`config.mk`:
```
export PLATFORM = asap7
export DESIGN_NAME = seq_pattern_detector
export DESIGN_NICKNAME = d
export VERILOG_FILES = /design/src/rtl/seq_det_pkg.sv /design/src/rtl/seq_det_cmp.sv /design/src/rtl/seq_pattern_detector.sv
export SDC_FILE = /design/constraint.sdc
export NUM_CORES = 1
export LEC_CHECK = 0
export BUFFER_PORTS_ARGS = -buffer_cell BUFx4_ASAP7_75t_R
export CAP_MARGIN = 10
export CORE_UTILIZATION = 43
export CORNER = TC
export CTS_CLUSTER_DIAMETER = 50
export DETAILED_ROUTE_END_ITERATION = 7
export GPL_TIMING_DRIVEN = 0
export PLACE_DENSITY = 0.65
export SLEW_MARGIN = 20
export SYNTH_ARGS = -nofsm -noshare
export SYNTH_HDL_FRONTEND = slang
export SYNTH_SLANG_ARGS = --single-unit
```
`constraint.sdc`:
```
# times in ps, capacitances in fF
create_clock -name clk -period 530 [get_ports clk]
set_input_delay 53 -clock clk [delete_from_list [all_inputs] [get_ports clk]]
set_output_delay 53 -clock clk [all_outputs]
set_load 2 [all_outputs]
```
`src/rtl/seq_det_pkg.sv`:
```
// Shared definitions for the serial pattern detector: FSM state encoding and
// the pattern-length legality check used when a new configuration is loaded.
package seq_det_pkg;

    localparam logic ST_IDLE = 1'b0;
    localparam logic ST_RUN  = 1'b1;

    function automatic logic len_ok(input int unsigned len, input int unsigned max);
        return (len >= 1) && (len <= max);
    endfunction

endpackage

```
`src/rtl/seq_det_cmp.sv`:
```
// Combinational masked compare: true when the low `len` bits of hist equal the
// low `len` bits of pat. Bits at or above len are ignored.
module seq_det_cmp #(
    parameter int unsigned MAX_LEN = 16,
    parameter int unsigned LEN_W   = 5
) (
    input  logic [MAX_LEN-1:0] hist,
    input  logic [MAX_LEN-1:0] pat,
    input  logic [LEN_W-1:0]   len,
    output logic               eq
);

    logic [MAX_LEN-1:0] mask;

    always_comb begin
        mask = '0;
        for (int unsigned i = 0; i < MAX_LEN; i++) begin
            mask[i] = (i < 32'(len));
        end
        eq = (((hist ^ pat) & mask) == '0);
    end

endmodule

```
`src/rtl/seq_pattern_detector.sv`:
```
// Runtime-programmable serial pattern detector with overlap/non-overlap modes.
// Define SEQ_DET_CNT_EN to build the saturating match counter; otherwise match_cnt is 0.
module seq_pattern_detector
    import seq_det_pkg::*;
#(
    parameter int unsigned MAX_LEN = 16,
    parameter int unsigned LEN_W   = 5,
    parameter int unsigned CNT_W   = 8
) (
    input  logic               clk,
    input  logic               res,
    input  logic               seq,
    input  logic               seq_vld,
    input  logic               cfg_load,
    input  logic [MAX_LEN-1:0] pat,
    input  logic [LEN_W-1:0]   pat_len,
    input  logic               overlap,
    output logic               match,
    output logic               cfg_err,
    output logic               armed,
    output logic [CNT_W-1:0]   match_cnt
);

    logic               state_q, state_d;
    logic [MAX_LEN-1:0] pat_q, pat_d;
    logic [LEN_W-1:0]   len_q, len_d;
    logic               ovl_q, ovl_d;
    // Newest bit comes straight from seq, so only MAX_LEN-1 older bits are stored.
    logic [MAX_LEN-2:0] hist_q, hist_d;
    logic [LEN_W-1:0]   fill_q, fill_d;
    logic               match_q, match_d;
    logic               err_q, err_d;

    logic [MAX_LEN-1:0] hist_next;
    logic [LEN_W-1:0]   fill_next;
    logic               eq, hit, cfg_legal, shift_en;

    assign hist_next = {hist_q, seq};
    assign fill_next = (fill_q >= LEN_W'(MAX_LEN)) ? LEN_W'(MAX_LEN) : fill_q + 1'b1;
    assign cfg_legal = len_ok(32'(pat_len), MAX_LEN);
    assign shift_en  = (state_q == ST_RUN) && seq_vld && !cfg_load;
    assign hit       = shift_en && (fill_next >= len_q) && eq;

    seq_det_cmp #(
        .MAX_LEN (MAX_LEN),
        .LEN_W   (LEN_W)
    ) u_cmp (
        .hist (hist_next),
        .pat  (pat_q),
        .len  (len_q),
        .eq   (eq)
    );

    always_ff @(posedge clk or negedge res) begin
        if (!res) begin
            state_q <= ST_IDLE;
            pat_q   <= '0;
            len_q   <= '0;
            ovl_q   <= 1'b0;
            hist_q  <= '0;
            fill_q  <= '0;
            match_q <= 1'b0;
            err_q   <= 1'b0;
        end else begin
            state_q <= state_d;
            pat_q   <= pat_d;
            len_q   <= len_d;
            ovl_q   <= ovl_d;
            hist_q  <= hist_d;
            fill_q  <= fill_d;
            match_q <= match_d;
            err_q   <= err_d;
        end
    end

    always_comb begin
        state_d = state_q;
        pat_d   = pat_q;
        len_d   = len_q;
        ovl_d   = ovl_q;
        hist_d  = hist_q;
        fill_d  = fill_q;
        match_d = 1'b0;
        err_d   = err_q;
        if (cfg_load) begin
            // A bit arriving alongside cfg_load is dropped.
            if (cfg_legal) begin
                state_d = ST_RUN;
                pat_d   = pat;
                len_d   = pat_len;
                ovl_d   = overlap;
                hist_d  = '0;
                fill_d  = '0;
                err_d   = 1'b0;
            end else begin
                state_d = ST_IDLE;
                err_d   = 1'b1;
            end
        end else if (shift_en) begin
            hist_d  = hist_next[MAX_LEN-2:0];
            fill_d  = (hit && !ovl_q) ? '0 : fill_next;
            match_d = hit;
        end
    end

    always_comb begin
        match   = match_q;
        cfg_err = err_q;
        armed   = (state_q == ST_RUN);
    end

`ifdef SEQ_DET_CNT_EN
    logic [CNT_W-1:0] cnt_q;

    always_ff @(posedge clk or negedge res) begin
        if (!res) begin
            cnt_q <= '0;
        end else if (hit && (cnt_q != '1)) begin
            cnt_q <= cnt_q + 1'b1;
        end
    end

    assign match_cnt = cnt_q;
`else
    assign match_cnt = '0;
`endif

endmodule

```
==> Word level (Yosys, flattened, before mapping) <==
Index checks and enable logic that the tools add are counted.
{ "op_classes": {"n_addsub": 1, "mul": 0, "div_mod_pow": 0, "order_cmp": 20, "eq_ne": 1, "shifts": 0, "muxes": 12, "bitwise_logic": 2, "reduce_logical": 12} }
{ "op_table": {"columns": ["cell", "count"], "rows": [
  ["two-way mux 15 bit", 3],
  ["< comparator 4 x 5 -> 1 bit, first input constant", 8],
  ["two-way mux 5 bit", 5],
  ["< comparator 3 x 5 -> 1 bit, first input constant", 4],
  ["bitwise AND 16 bit", 1],
  ["zero test 16 bit", 1],
  ["XOR 16 bit", 1],
  ["< comparator 1 x 5 -> 1 bit, first input constant", 2],
  ["< comparator 2 x 5 -> 1 bit, first input constant", 2],
  ["logical AND 1 bit", 6],
  ["adder 5 x 1 -> 5 bit, second input constant", 1],
  ["greater-or-equal comparator 5 x 1 -> 1 bit, second input constant", 1],
  ["greater-or-equal comparator 5 bit", 1],
  ["greater-or-equal comparator 5 bit, second input constant", 1],
  ["less-or-equal comparator 5 bit, second input constant", 1],
  ["two-way mux 1 bit", 4],
  ["AND reduction 2 bit", 2],
  ["zero test 1 bit", 2],
  ["!= test 2 x 1 -> 1 bit, second input constant", 1],
  ["nonzero test 2 bit", 1]
]} }
{ "totals": {"reg_bits": 45, "latchBits": 0, "mem_bits_rw": 0, "romBits": 0, "inputBits": 27, "out_inout_bits": 11, "mem_count": 0} }

==> Logic depth before layout (Yosys ltp) <==
Gate-level depths: netlist of run 1.
{ "depth": {"word_depth": 9, "ltp_mapped": 9} }

==> Modules after synthesis <==
Synthesis of run 1 repeated with hierarchy kept, for this count alone.
{ "hier_totals": {"hier_cells": 279, "area_unflattened_um2": 38.404} }
{ "modules_own_cells": {"columns": ["mod", "instances", "cells_per_inst", "area_per_inst_um2", "seq_area_each_um2"], "rows": [
  ["seq_pattern_detector", 1, 231, 32.338, 17.059],
  ["seq_det_cmp", 1, 48, 6.065, 0.000]
]} }

==> Worst setup path before layout of run 1 <==
No wires, ideal clock.
{ "synth_path": {"path_kind": "reg-to-reg", "from": "register len_q[3]", "to": "register fill_q[1]", "setup_time_ps": 18.8, "arrival_ps": 304.0, "path_slack_ps": 207.2, "path_stages_with_launch": 9, "n_path_buf": 0, "synth_period_minus_slack_ps": 322.8, "cell_sequence": "DFFASRHQNx1 > INVx5 > AND3x2 > OA222x2 > OA211x2 > OA211x2 > NAND3x2 > AND5x1 > AO21x2"} }
{ "synth_between": {"elab_chain_cells": 8, "elab_cells_between_ends": 25, "cone_classes": "17 x order compare; 3 x mux; 1 x bitwise; 4 x reduce/logical"} }
{ "synth_lines": {"columns": ["item", "line", "source"], "rows": [
  ["from (decl)", "seq_pattern_detector.sv:26", "logic [LEN_W-1:0] len_q, len_d;"],
  ["from (signal assigned)", "seq_pattern_detector.sv:67", "len_q <= len_d;"],
  ["< comparator 1 x 5 -> 1 bit (tied with other cells)", "seq_det_cmp.sv:18", "mask[i] = (i < 32'(len));"],
  ["bitwise AND 16 bit", "seq_det_cmp.sv:20", "eq = (((hist ^ pat) & mask) == '0);"],
  ["zero test 16 bit", "seq_det_cmp.sv:20", null],
  ["logical AND 1 bit (*)", "seq_pattern_detector.sv:42", "assign hit = shift_en && (fill_next >= len_q) && eq;"],
  ["logical AND 1 bit (*)", "seq_pattern_detector.sv:101", "fill_d = (hit && !ovl_q) ? '0 : fill_next;"],
  ["two-way mux 5 bit (*)", "seq_pattern_detector.sv:101", null],
  ["two-way mux 5 bit (*)", "seq_pattern_detector.sv:99", "end else if (shift_en) begin"],
  ["two-way mux 5 bit (*)", "seq_pattern_detector.sv:85", "if (cfg_load) begin"],
  ["to (signal assigned)", "seq_pattern_detector.sv:70", "fill_q <= fill_d;"],
  ["to (decl)", "seq_pattern_detector.sv:30", "logic [LEN_W-1:0] fill_q, fill_d;"]
]} }
Every way passes the cells marked *; elsewhere a longest branch is shown, timed or not. The select of a mux whose other input is x is not followed.
A chain may end at the register's enable or synchronous reset.

==> Worst setup path in the final report of run 1 <==
Ends and elaborated chain as after synthesis.

==> impl_summary.log, run 1 <==
[metrics] DRT antenna net count: 0
[metrics] outcome: completed
[metrics] top cells by instance count after synthesis: DFFASRHQNx1_ASAP7_75t_R (45), AO21x1_ASAP7_75t_R (32), NOR2x1_ASAP7_75t_R (20)
[metrics] Yosys warnings: 1
[metrics] leakage power: 30.2 nW
[metrics] post-detailed-route via-to-cell ratio: a little over 6
[metrics] detail-routed net length per standard cell: between 1.5 and 2 µm
[metrics] worst relative slew slack: 66.3%
[metrics] predominant post-synthesis flop cell: DFFASRHQNx1_ASAP7_75t_R
[metrics] post-cts sizing count: 0
[metrics] Die Span Y: 11.2 µm
[metrics] Mapped Area: 36.7 µm²
[metrics] worst hold path class: primary input to async pin
[metrics] clock slew at the register clock pins of the worst setup and hold paths: 39 ps
[metrics] CTS Hold Buffers Added: 0
[metrics] critical path capture point type: register
[metrics] Mean Syn Cell Area: 0.155 µm²
[metrics] CP Data Arrival Time: 386 ps
[metrics] initial core utilization: 44.9%
[metrics] Critical Path Max Stage Delay: 99 ps
[metrics] first-pass GRT wire length: between 1 and 1.5 mm
[metrics] standard cell area after detailed placement: about 44 µm²
[metrics] final count of pins violating max slew: 0
[metrics] critical path buffer and inverter count: 1
[metrics] master cell of the clock root buffer: BUFx2_ASAP7_75t_R
[metrics] top-level port count: 38
[metrics] Routability Congestion: 0.539
[metrics] hpwl dp: 498 µm
[metrics] top-area cell type share of the netlist area: 46.5%
[metrics] number of remaining DRC errors: 0
[metrics] gr usage total: 6.72%
[metrics] length of routed wiring on M2: about 270 µm
[metrics] wire length on M3: 317 µm
[metrics] Worst-Skew Late Latency: 54 ps
[metrics] CP delay by family, top: compound AO/OA/AOI/OAI gates
[metrics] CP required: about 570 ps
[metrics] diodes inserted: 0
[metrics] cell occurring most often along the worst timing path: OA211x2_ASAP7_75t_R
[metrics] cell row count: 33
[metrics] crit share post-route: 65.5%
[metrics] horizontal extent of the die: 11.2 µm
[metrics] Min Clock Period, post-route: ~350 ps
[metrics] fraction of final layout cells with drive strength greater than 1: between 30% and 40%
[metrics] number of max-capacitance violations reported: 0
[metrics] # Post-CTS Setup Buffers: 0
[metrics] cell type with the highest aggregate area in the netlist: DFFASRHQNx1_ASAP7_75t_R
[metrics] TritonCTS clock tree: done
[metrics] biggest area contributors in the synthesized netlist: DFFASRHQNx1_ASAP7_75t_R (46%), AO21x1_ASAP7_75t_R (7.6%), XNOR2x2_ASAP7_75t_R (5.2%), OAI21x1_ASAP7_75t_R (5.1%), NOR2x1_ASAP7_75t_R (4.8%)
[metrics] drt initial violations: 74
[metrics] Clock Path Buffers: 2
[metrics] most frequently used cell type in the post-synthesis netlist: DFFASRHQNx1_ASAP7_75t_R
[metrics] max frequency: approximately 2900 MHz
[metrics] via total after detailed routing: 2381
[metrics] area added between synthesis and finish: 20.7%
[metrics] total power divided by cell area: 4840 nW/µm²
[metrics] number of global-route vias before repair: about 2300
[metrics] count of buffers from port buffering: 28
[metrics] DIE AREA: 126 µm²
[metrics] setup_tns: 0 ps
[metrics] clk sinks: 45
[metrics] pin count of the biggest net entering global routing: 46
[metrics] M4 layer wire length in the routed design: 49 µm
[metrics] number of instances in the synthesized netlist: 237
[metrics] Worst setup SP type: register
[metrics] RSZ-0062 raised after global routing: no
[metrics] Max Clock Skew: approximately 5.4 ps
[metrics] critical path, cell by cell: INVx5, AND3x2, OA222x2, OA211x2, OA211x2, NAND3x2, AND5x1, AO21x2
[metrics] sum of overflow across all layers after global routing: 0
[metrics] proportion of synthesized flip-flops having asynchronous set or reset: 100%
[metrics] number of H-tree levels: 2
[metrics] Layout Cell Area excl Fill: 44.3 µm²
[metrics] sequential-to-total area share from yosys stat: a little under half
[metrics] slowest stage cell, crit path: DFFASRHQNx1_ASAP7_75t_R
[metrics] distinct cell type count of the synthesized netlist: 38
[metrics] number of detailed-routing iterations run before antenna repair: 3
[metrics] worst-case vdd ir drop: 1.32 mV
[metrics] worst-path fanout max: 8
[metrics] synthesis-stage register bit count: 45
[metrics] Setup Viol. Count Final: 0
[metrics] count of final hold-check violations: 0
[metrics] Slew @ Worst Pin: around 110 ps
[metrics] critical path type: register to register
[metrics] final routed wirelength across all metal layers: 657 µm
[metrics] number of CTS-inserted buffers: 5
[metrics] Post-layout nets: 350
[metrics] core outline area: 81.8 µm²
[report_power, final]
part	leakage [nW]	internal, W	switching, W	total (W)
Combinational	22.4	0.0000431	0.0000325	0.0000756
Sequential	7.12	0.0000813	0.00000991	0.0000912
Clock	0.648	0.0000176	0.0000298	0.0000475
Total	30.2	0.000142	0.0000722	0.000214
[final timing paths]
path	start	to	slack [ps]	depth (start not counted)
hold reg to reg	hist_q[5]$_DFFE_PN0P_	hist_q[6]$_DFFE_PN0P_	55	1
setup reg to reg	len_q[3]$_DFFE_PN0P_	fill_q[1]$_DFFE_PN0P_	183	8
hold / removal	res	fill_q[2]$_DFFE_PN0P_	12	1
max in group asynchronous	res	hist_q[10]$_DFFE_PN0P_	487	1
setup / recovery	len_q[3]$_DFFE_PN0P_	fill_q[1]$_DFFE_PN0P_	183	8
min in group clk	pat[12]	pat_q[12]$_DFFE_PN0P_	18	2
[state kept, by name, indices dropped and copies added, names as in the netlist]
name	flops
cfg_err	1
pat_q	16
len_q	5
armed	1
match	1
fill_q	5
ovl_q	1
hist_q	15
[area by class of cell]
| type | instances | area (µm²) |
|---|---|---|
| fillers | 450 | 37.5 |
| multi-input cells | 156 | 16.9 |
| well taps | 66 | 1.92 |
| repair buffers | 28 | 2.86 |
| clock buffers | 6 | 0.569 |
| inverters | 11 | 0.554 |
| tie cells | 53 | 2.32 |
| flip-flops and latches | 45 | 17.1 |
| plain buffers | 23 | 2.10 |
[worst register-to-register path, stage delays in order (launching register included)]
cell                     delay, ps
DFFASRHQNx1_ASAP7_75t_R         99
INVx5_ASAP7_75t_R               17
AND3x2_ASAP7_75t_R              23
OA222x2_ASAP7_75t_R             31
OA211x2_ASAP7_75t_R             37
OA211x2_ASAP7_75t_R             39
NAND3x2_ASAP7_75t_R             23
AND5x1_ASAP7_75t_R              44
AO21x2_ASAP7_75t_R              18
[metrics by stage]
step           cells  power [W]  setup slack (ps)  hold WS (ps)  utilization [%]
6_report         388   0.000214               183          12.3             54.1
5_1_grt          388   0.000222               176          11.9             54.1
4_1_cts          388   0.000216               183          13.4             54.1
3_5_place_dp     382   0.000169               191          61.4             53.4
3_3_place_gp     382   0.000169               192          60.8             53.4
2_1_floorplan    288   0.000155               207          31.8                -
[logic make-up after synthesis]
family / Yosys count / share of synthesized area, %
XOR/XNOR: 18 / 8.03
other: 2 / 0.238
buffers and inverters: 34 / 7.23
flip-flops: 45 / 46.5
AND/OR/NAND/NOR: 64 / 16.8
AO/OA/AOI/OAI: 74 / 21.2
[per-layer routing]
metal / up-vias / GRT usage, % / part of all wire (%)
M1: 915 / - / -
M2: 1347 / 15.9 / 41
M3: 99 / 13.0 / 48
M4: 20 / 2.29 / 7.5
M5: 0 / 1.84 / 3.0
M6: 0 / 0 / 0
M7: - / 0 / 0
[cells in the final DEF (no fill, tap or decap), types with 2 or more instances in the layout]
master                   synthesis  final
DFFASRHQNx1_ASAP7_75t_R         45     45
TIEHIx1_ASAP7_75t_R              1     45
AO21x1_ASAP7_75t_R              32     32
BUFx4_ASAP7_75t_R                0     28
BUFx2_ASAP7_75t_R               16     21
NOR2x1_ASAP7_75t_R              20     20
OR3x1_ASAP7_75t_R               16     16
OAI21x1_ASAP7_75t_R             16     16
XNOR2x2_ASAP7_75t_R             12     12
OA21x2_ASAP7_75t_R              10     10
INVx1_ASAP7_75t_R                9      9
TIELOx1_ASAP7_75t_R              1      8
AND3x1_ASAP7_75t_R               6      6
AND2x2_ASAP7_75t_R               6      6
OR2x2_ASAP7_75t_R                4      4
XNOR2x1_ASAP7_75t_R              4      4
AO32x1_ASAP7_75t_R               4      4
OA211x2_ASAP7_75t_R              3      3
AOI21x1_ASAP7_75t_R              3      3
AND2x4_ASAP7_75t_R               2      2
BUFx6f_ASAP7_75t_R               2      2
BUFx8_ASAP7_75t_R                2      2
AND4x2_ASAP7_75t_R               2      2
BUFx3_ASAP7_75t_R                2      2
XOR2x2_ASAP7_75t_R               2      2
AND5x1_ASAP7_75t_R               2      2
AO22x1_ASAP7_75t_R               2      2
NAND2x1_ASAP7_75t_R              2      2
No activity file was read; power rests on OpenSTA's default activity.
==> run 2: changes to the inputs <==
==> constraint.sdc (replaced) <==
# times in ps, capacitances in fF
create_clock -name clk -period 320 [get_ports clk]
set_input_delay 32 -clock clk [delete_from_list [all_inputs] [get_ports clk]]
set_output_delay 32 -clock clk [all_outputs]
set_load 2 [all_outputs]
==> run 2 against run 1 <==
Against the previous run:
- the run now ends with setup timing unresolved
- clock skew increased by 0.79 ps
- utilization is 3.8 points higher
- setup slack worse by 190 ps
- die area stayed put
- global-route usage up 0.44 points
- maximum frequency is 6.4% higher
- non-clock buffer count increased by 34
- design area up 7.0%
==> impl_summary.log, run 2 (synthesis results as in run 1) <==
[metrics] outcome: complete, but fails checks
[metrics] violated checks: setup timing
[metrics] gr usage total: 7.16%
[metrics] detail-routed net length per standard cell: 1.63 µm
[metrics] leakage power: between 30 and 40 nW
[metrics] Post-layout nets: 384
[metrics] length of routed wiring on M2: 272 µm
[metrics] total power divided by cell area: 8140 nW/µm²
[metrics] total power of the final layout: 0.000386 W
[metrics] leading cell type in the layout, fill and taps excluded: BUFx2_ASAP7_75t_R
[metrics] CP delay by family, top: compound AO/OA/AOI/OAI gates
[metrics] number of remaining DRC errors: 0
[metrics] core outline area: slightly above 80 µm²
[metrics] Worst-Skew Late Latency: 55 ps
[metrics] Worst Setup Slack, final: -6.17 ps
[metrics] Die Span Y: 11.2 µm
[metrics] critical path, cell by cell: BUFx6f, INVx5, AND3x2, OA222x2, OA211x2, OA211x2, NAND3x2, AND5x1, AO21x2
[metrics] worst hold path class: primary input to async pin
[metrics] number of CTS-inserted buffers: 5
[metrics] diodes inserted: 0
[metrics] cell occurring most often along the worst timing path: OA211x2_ASAP7_75t_R
[metrics] pin count of the biggest net entering global routing: 46
[metrics] count of final hold-check violations: 0
[metrics] top-level port count: 38
[metrics] number of global-route vias before repair: 2481
[metrics] critical path capture point type: register
[metrics] Clock Path Buffers: 2
[metrics] final routed wirelength across all metal layers: 693 µm
[metrics] CP required: 362 ps
[metrics] clk sinks: 45
[metrics] via total after detailed routing: 2549
[metrics] sum of overflow across all layers after global routing: 0
[metrics] drt initial violations: 92
[metrics] clock slew at the register clock pins of the worst setup and hold paths: around 43 ps
[metrics] wire length on M3: 343 µm
[metrics] worst relative slew slack: 65.3%
[metrics] number of detailed-routing iterations run before antenna repair: 4
[metrics] Max Clock Skew: 6.21 ps
[metrics] DIE AREA: 126 µm²
[metrics] slowest stage cell, crit path: DFFASRHQNx1_ASAP7_75t_R
[metrics] post-detailed-route via-to-cell ratio: 6.01
[metrics] worst-case vdd ir drop: 2.38 mV
[metrics] Worst setup SP type: register
[metrics] max frequency: 3070 MHz
[metrics] count of buffers from port buffering: 28
[metrics] critical path buffer and inverter count: 2
[metrics] worst-path fanout max: 6
[metrics] number of filler cells placed in the layout: 452
[metrics] DRT antenna net count: 0
[metrics] crit share post-route: 102%
[metrics] first-pass GRT wire length: approximately 1.2 mm
[metrics] horizontal extent of the die: 11.2 µm
[metrics] TritonCTS clock tree: done
[metrics] initial core utilization: 44.9%
[metrics] number of H-tree levels: 2
[metrics] biggest regs: pat_q x16, hist_q x15
[metrics] Min Clock Period, post-route: ~330 ps
[metrics] Setup Viol. Count Final: 2
[metrics] commonest cells after routing, fill and taps aside: BUFx2_ASAP7_75t_R (46), DFFASRHQNx1_ASAP7_75t_R (45), TIEHIx1_ASAP7_75t_R (45), AO21x1_ASAP7_75t_R (32), BUFx4_ASAP7_75t_R (28)
[metrics] M4 layer wire length in the routed design: 59 µm
[metrics] fraction of final layout cells with drive strength greater than 1: 39.9%
[metrics] number of max-capacitance violations reported: 0
[metrics] hpwl dp: 507 µm
[metrics] Routability Congestion: 0.537
[metrics] cell row count: 33
[metrics] Critical Path Max Stage Delay: 71 ps
[metrics] area added between synthesis and finish: 29.1%
[metrics] flip-flop count of the largest register, all copies and words added: 16
[metrics] register containing the most flip-flops in the final layout: pat_q
[metrics] critical path type: register to register
[metrics] worst setup timing slack at the placement stage: -19.6 ps
[metrics] CP Data Arrival Time: 368 ps
[metrics] RSZ-0062 raised after global routing: yes
[metrics] master cell of the clock root buffer: BUFx2_ASAP7_75t_R
[metrics] final count of pins violating max slew: 0
[metrics] Slew @ Worst Pin: approximately 110 ps
## run 2: changes by cell type in the layout (fill, tap and decap cells not counted), sizes merged
cell,previous run,this run
BUF,57,93
## run 2: layer usage
metal,part of all wire [%],up-vias,track usage [%]
M7,0,-,0
M6,0,0,0
M5,2.5,0,1.74
M4,8.5,20,2.26
M3,49,126,14.6
M2,39,1419,16.4
M1,-,984,-
## run 2: layout make-up
class | count | area (µm²) | share of cell area, %
Buffer | 23 | 2.10 | 4.43
Clock buffer | 8 | 0.846 | 1.79
Inverter | 11 | 0.554 | 1.17
Multi-Input combinational cell | 156 | 17.0 | 35.8
Sequential cell | 45 | 17.1 | 36.0
Tap cell | 66 | 1.92 | 4.06
Tie cell | 53 | 2.32 | 4.89
Timing Repair Buffer | 62 | 5.60 | 11.8
## run 2: final timing paths
path	from	end	slack, ps	cells after the start
max in group asynchronous	res	hist_q[5]$_DFFE_PN0P_	282	2
min reg2reg	hist_q[10]$_DFFE_PN0P_	hist_q[11]$_DFFE_PN0P_	54	1
min	res	fill_q[4]$_DFFE_PN0P_	4	2
min in group clk	pat_len[3]	len_q[3]$_DFFE_PN0P_	9	3
max reg2reg	len_q[3]$_DFFE_PN0P_	fill_q[1]$_DFFE_PN0P_	-6	9
max	len_q[3]$_DFFE_PN0P_	fill_q[1]$_DFFE_PN0P_	-6	9
## run 2: what timing repair did
item,4_1_cts,5_1_grt
hold buffers,23,1
hold endpoints to repair,67,1
pin swaps,6,8
setup buffers,8,2
gates resized for setup,0,2
setup endpoints to repair,3,2
## run 2: report_power, final
group | switching (W) | internal [W] | leakage, nW
sequential | 0.0000142 | 0.000134 | 7.12
combinational | 0.0000588 | 0.0000799 | 26.1
clock | 0.0000533 | 0.0000451 | 1.02
## run 2: metrics by stage
stage	cell area, µm²	setup TNS (ps)	cells	hold slack, ps	utilization, %
after floorplan	38.9	-2.77	288	10.8	-
after global placement	43.7	-17.9	382	57.6	53.4
after detailed placement	43.7	-19.6	382	58.3	53.4
after CTS	47.0	-8.24	421	1.63	57.5
after global routing	47.4	-36.4	424	3.90	57.9
final	47.4	-10.3	424	3.56	57.9
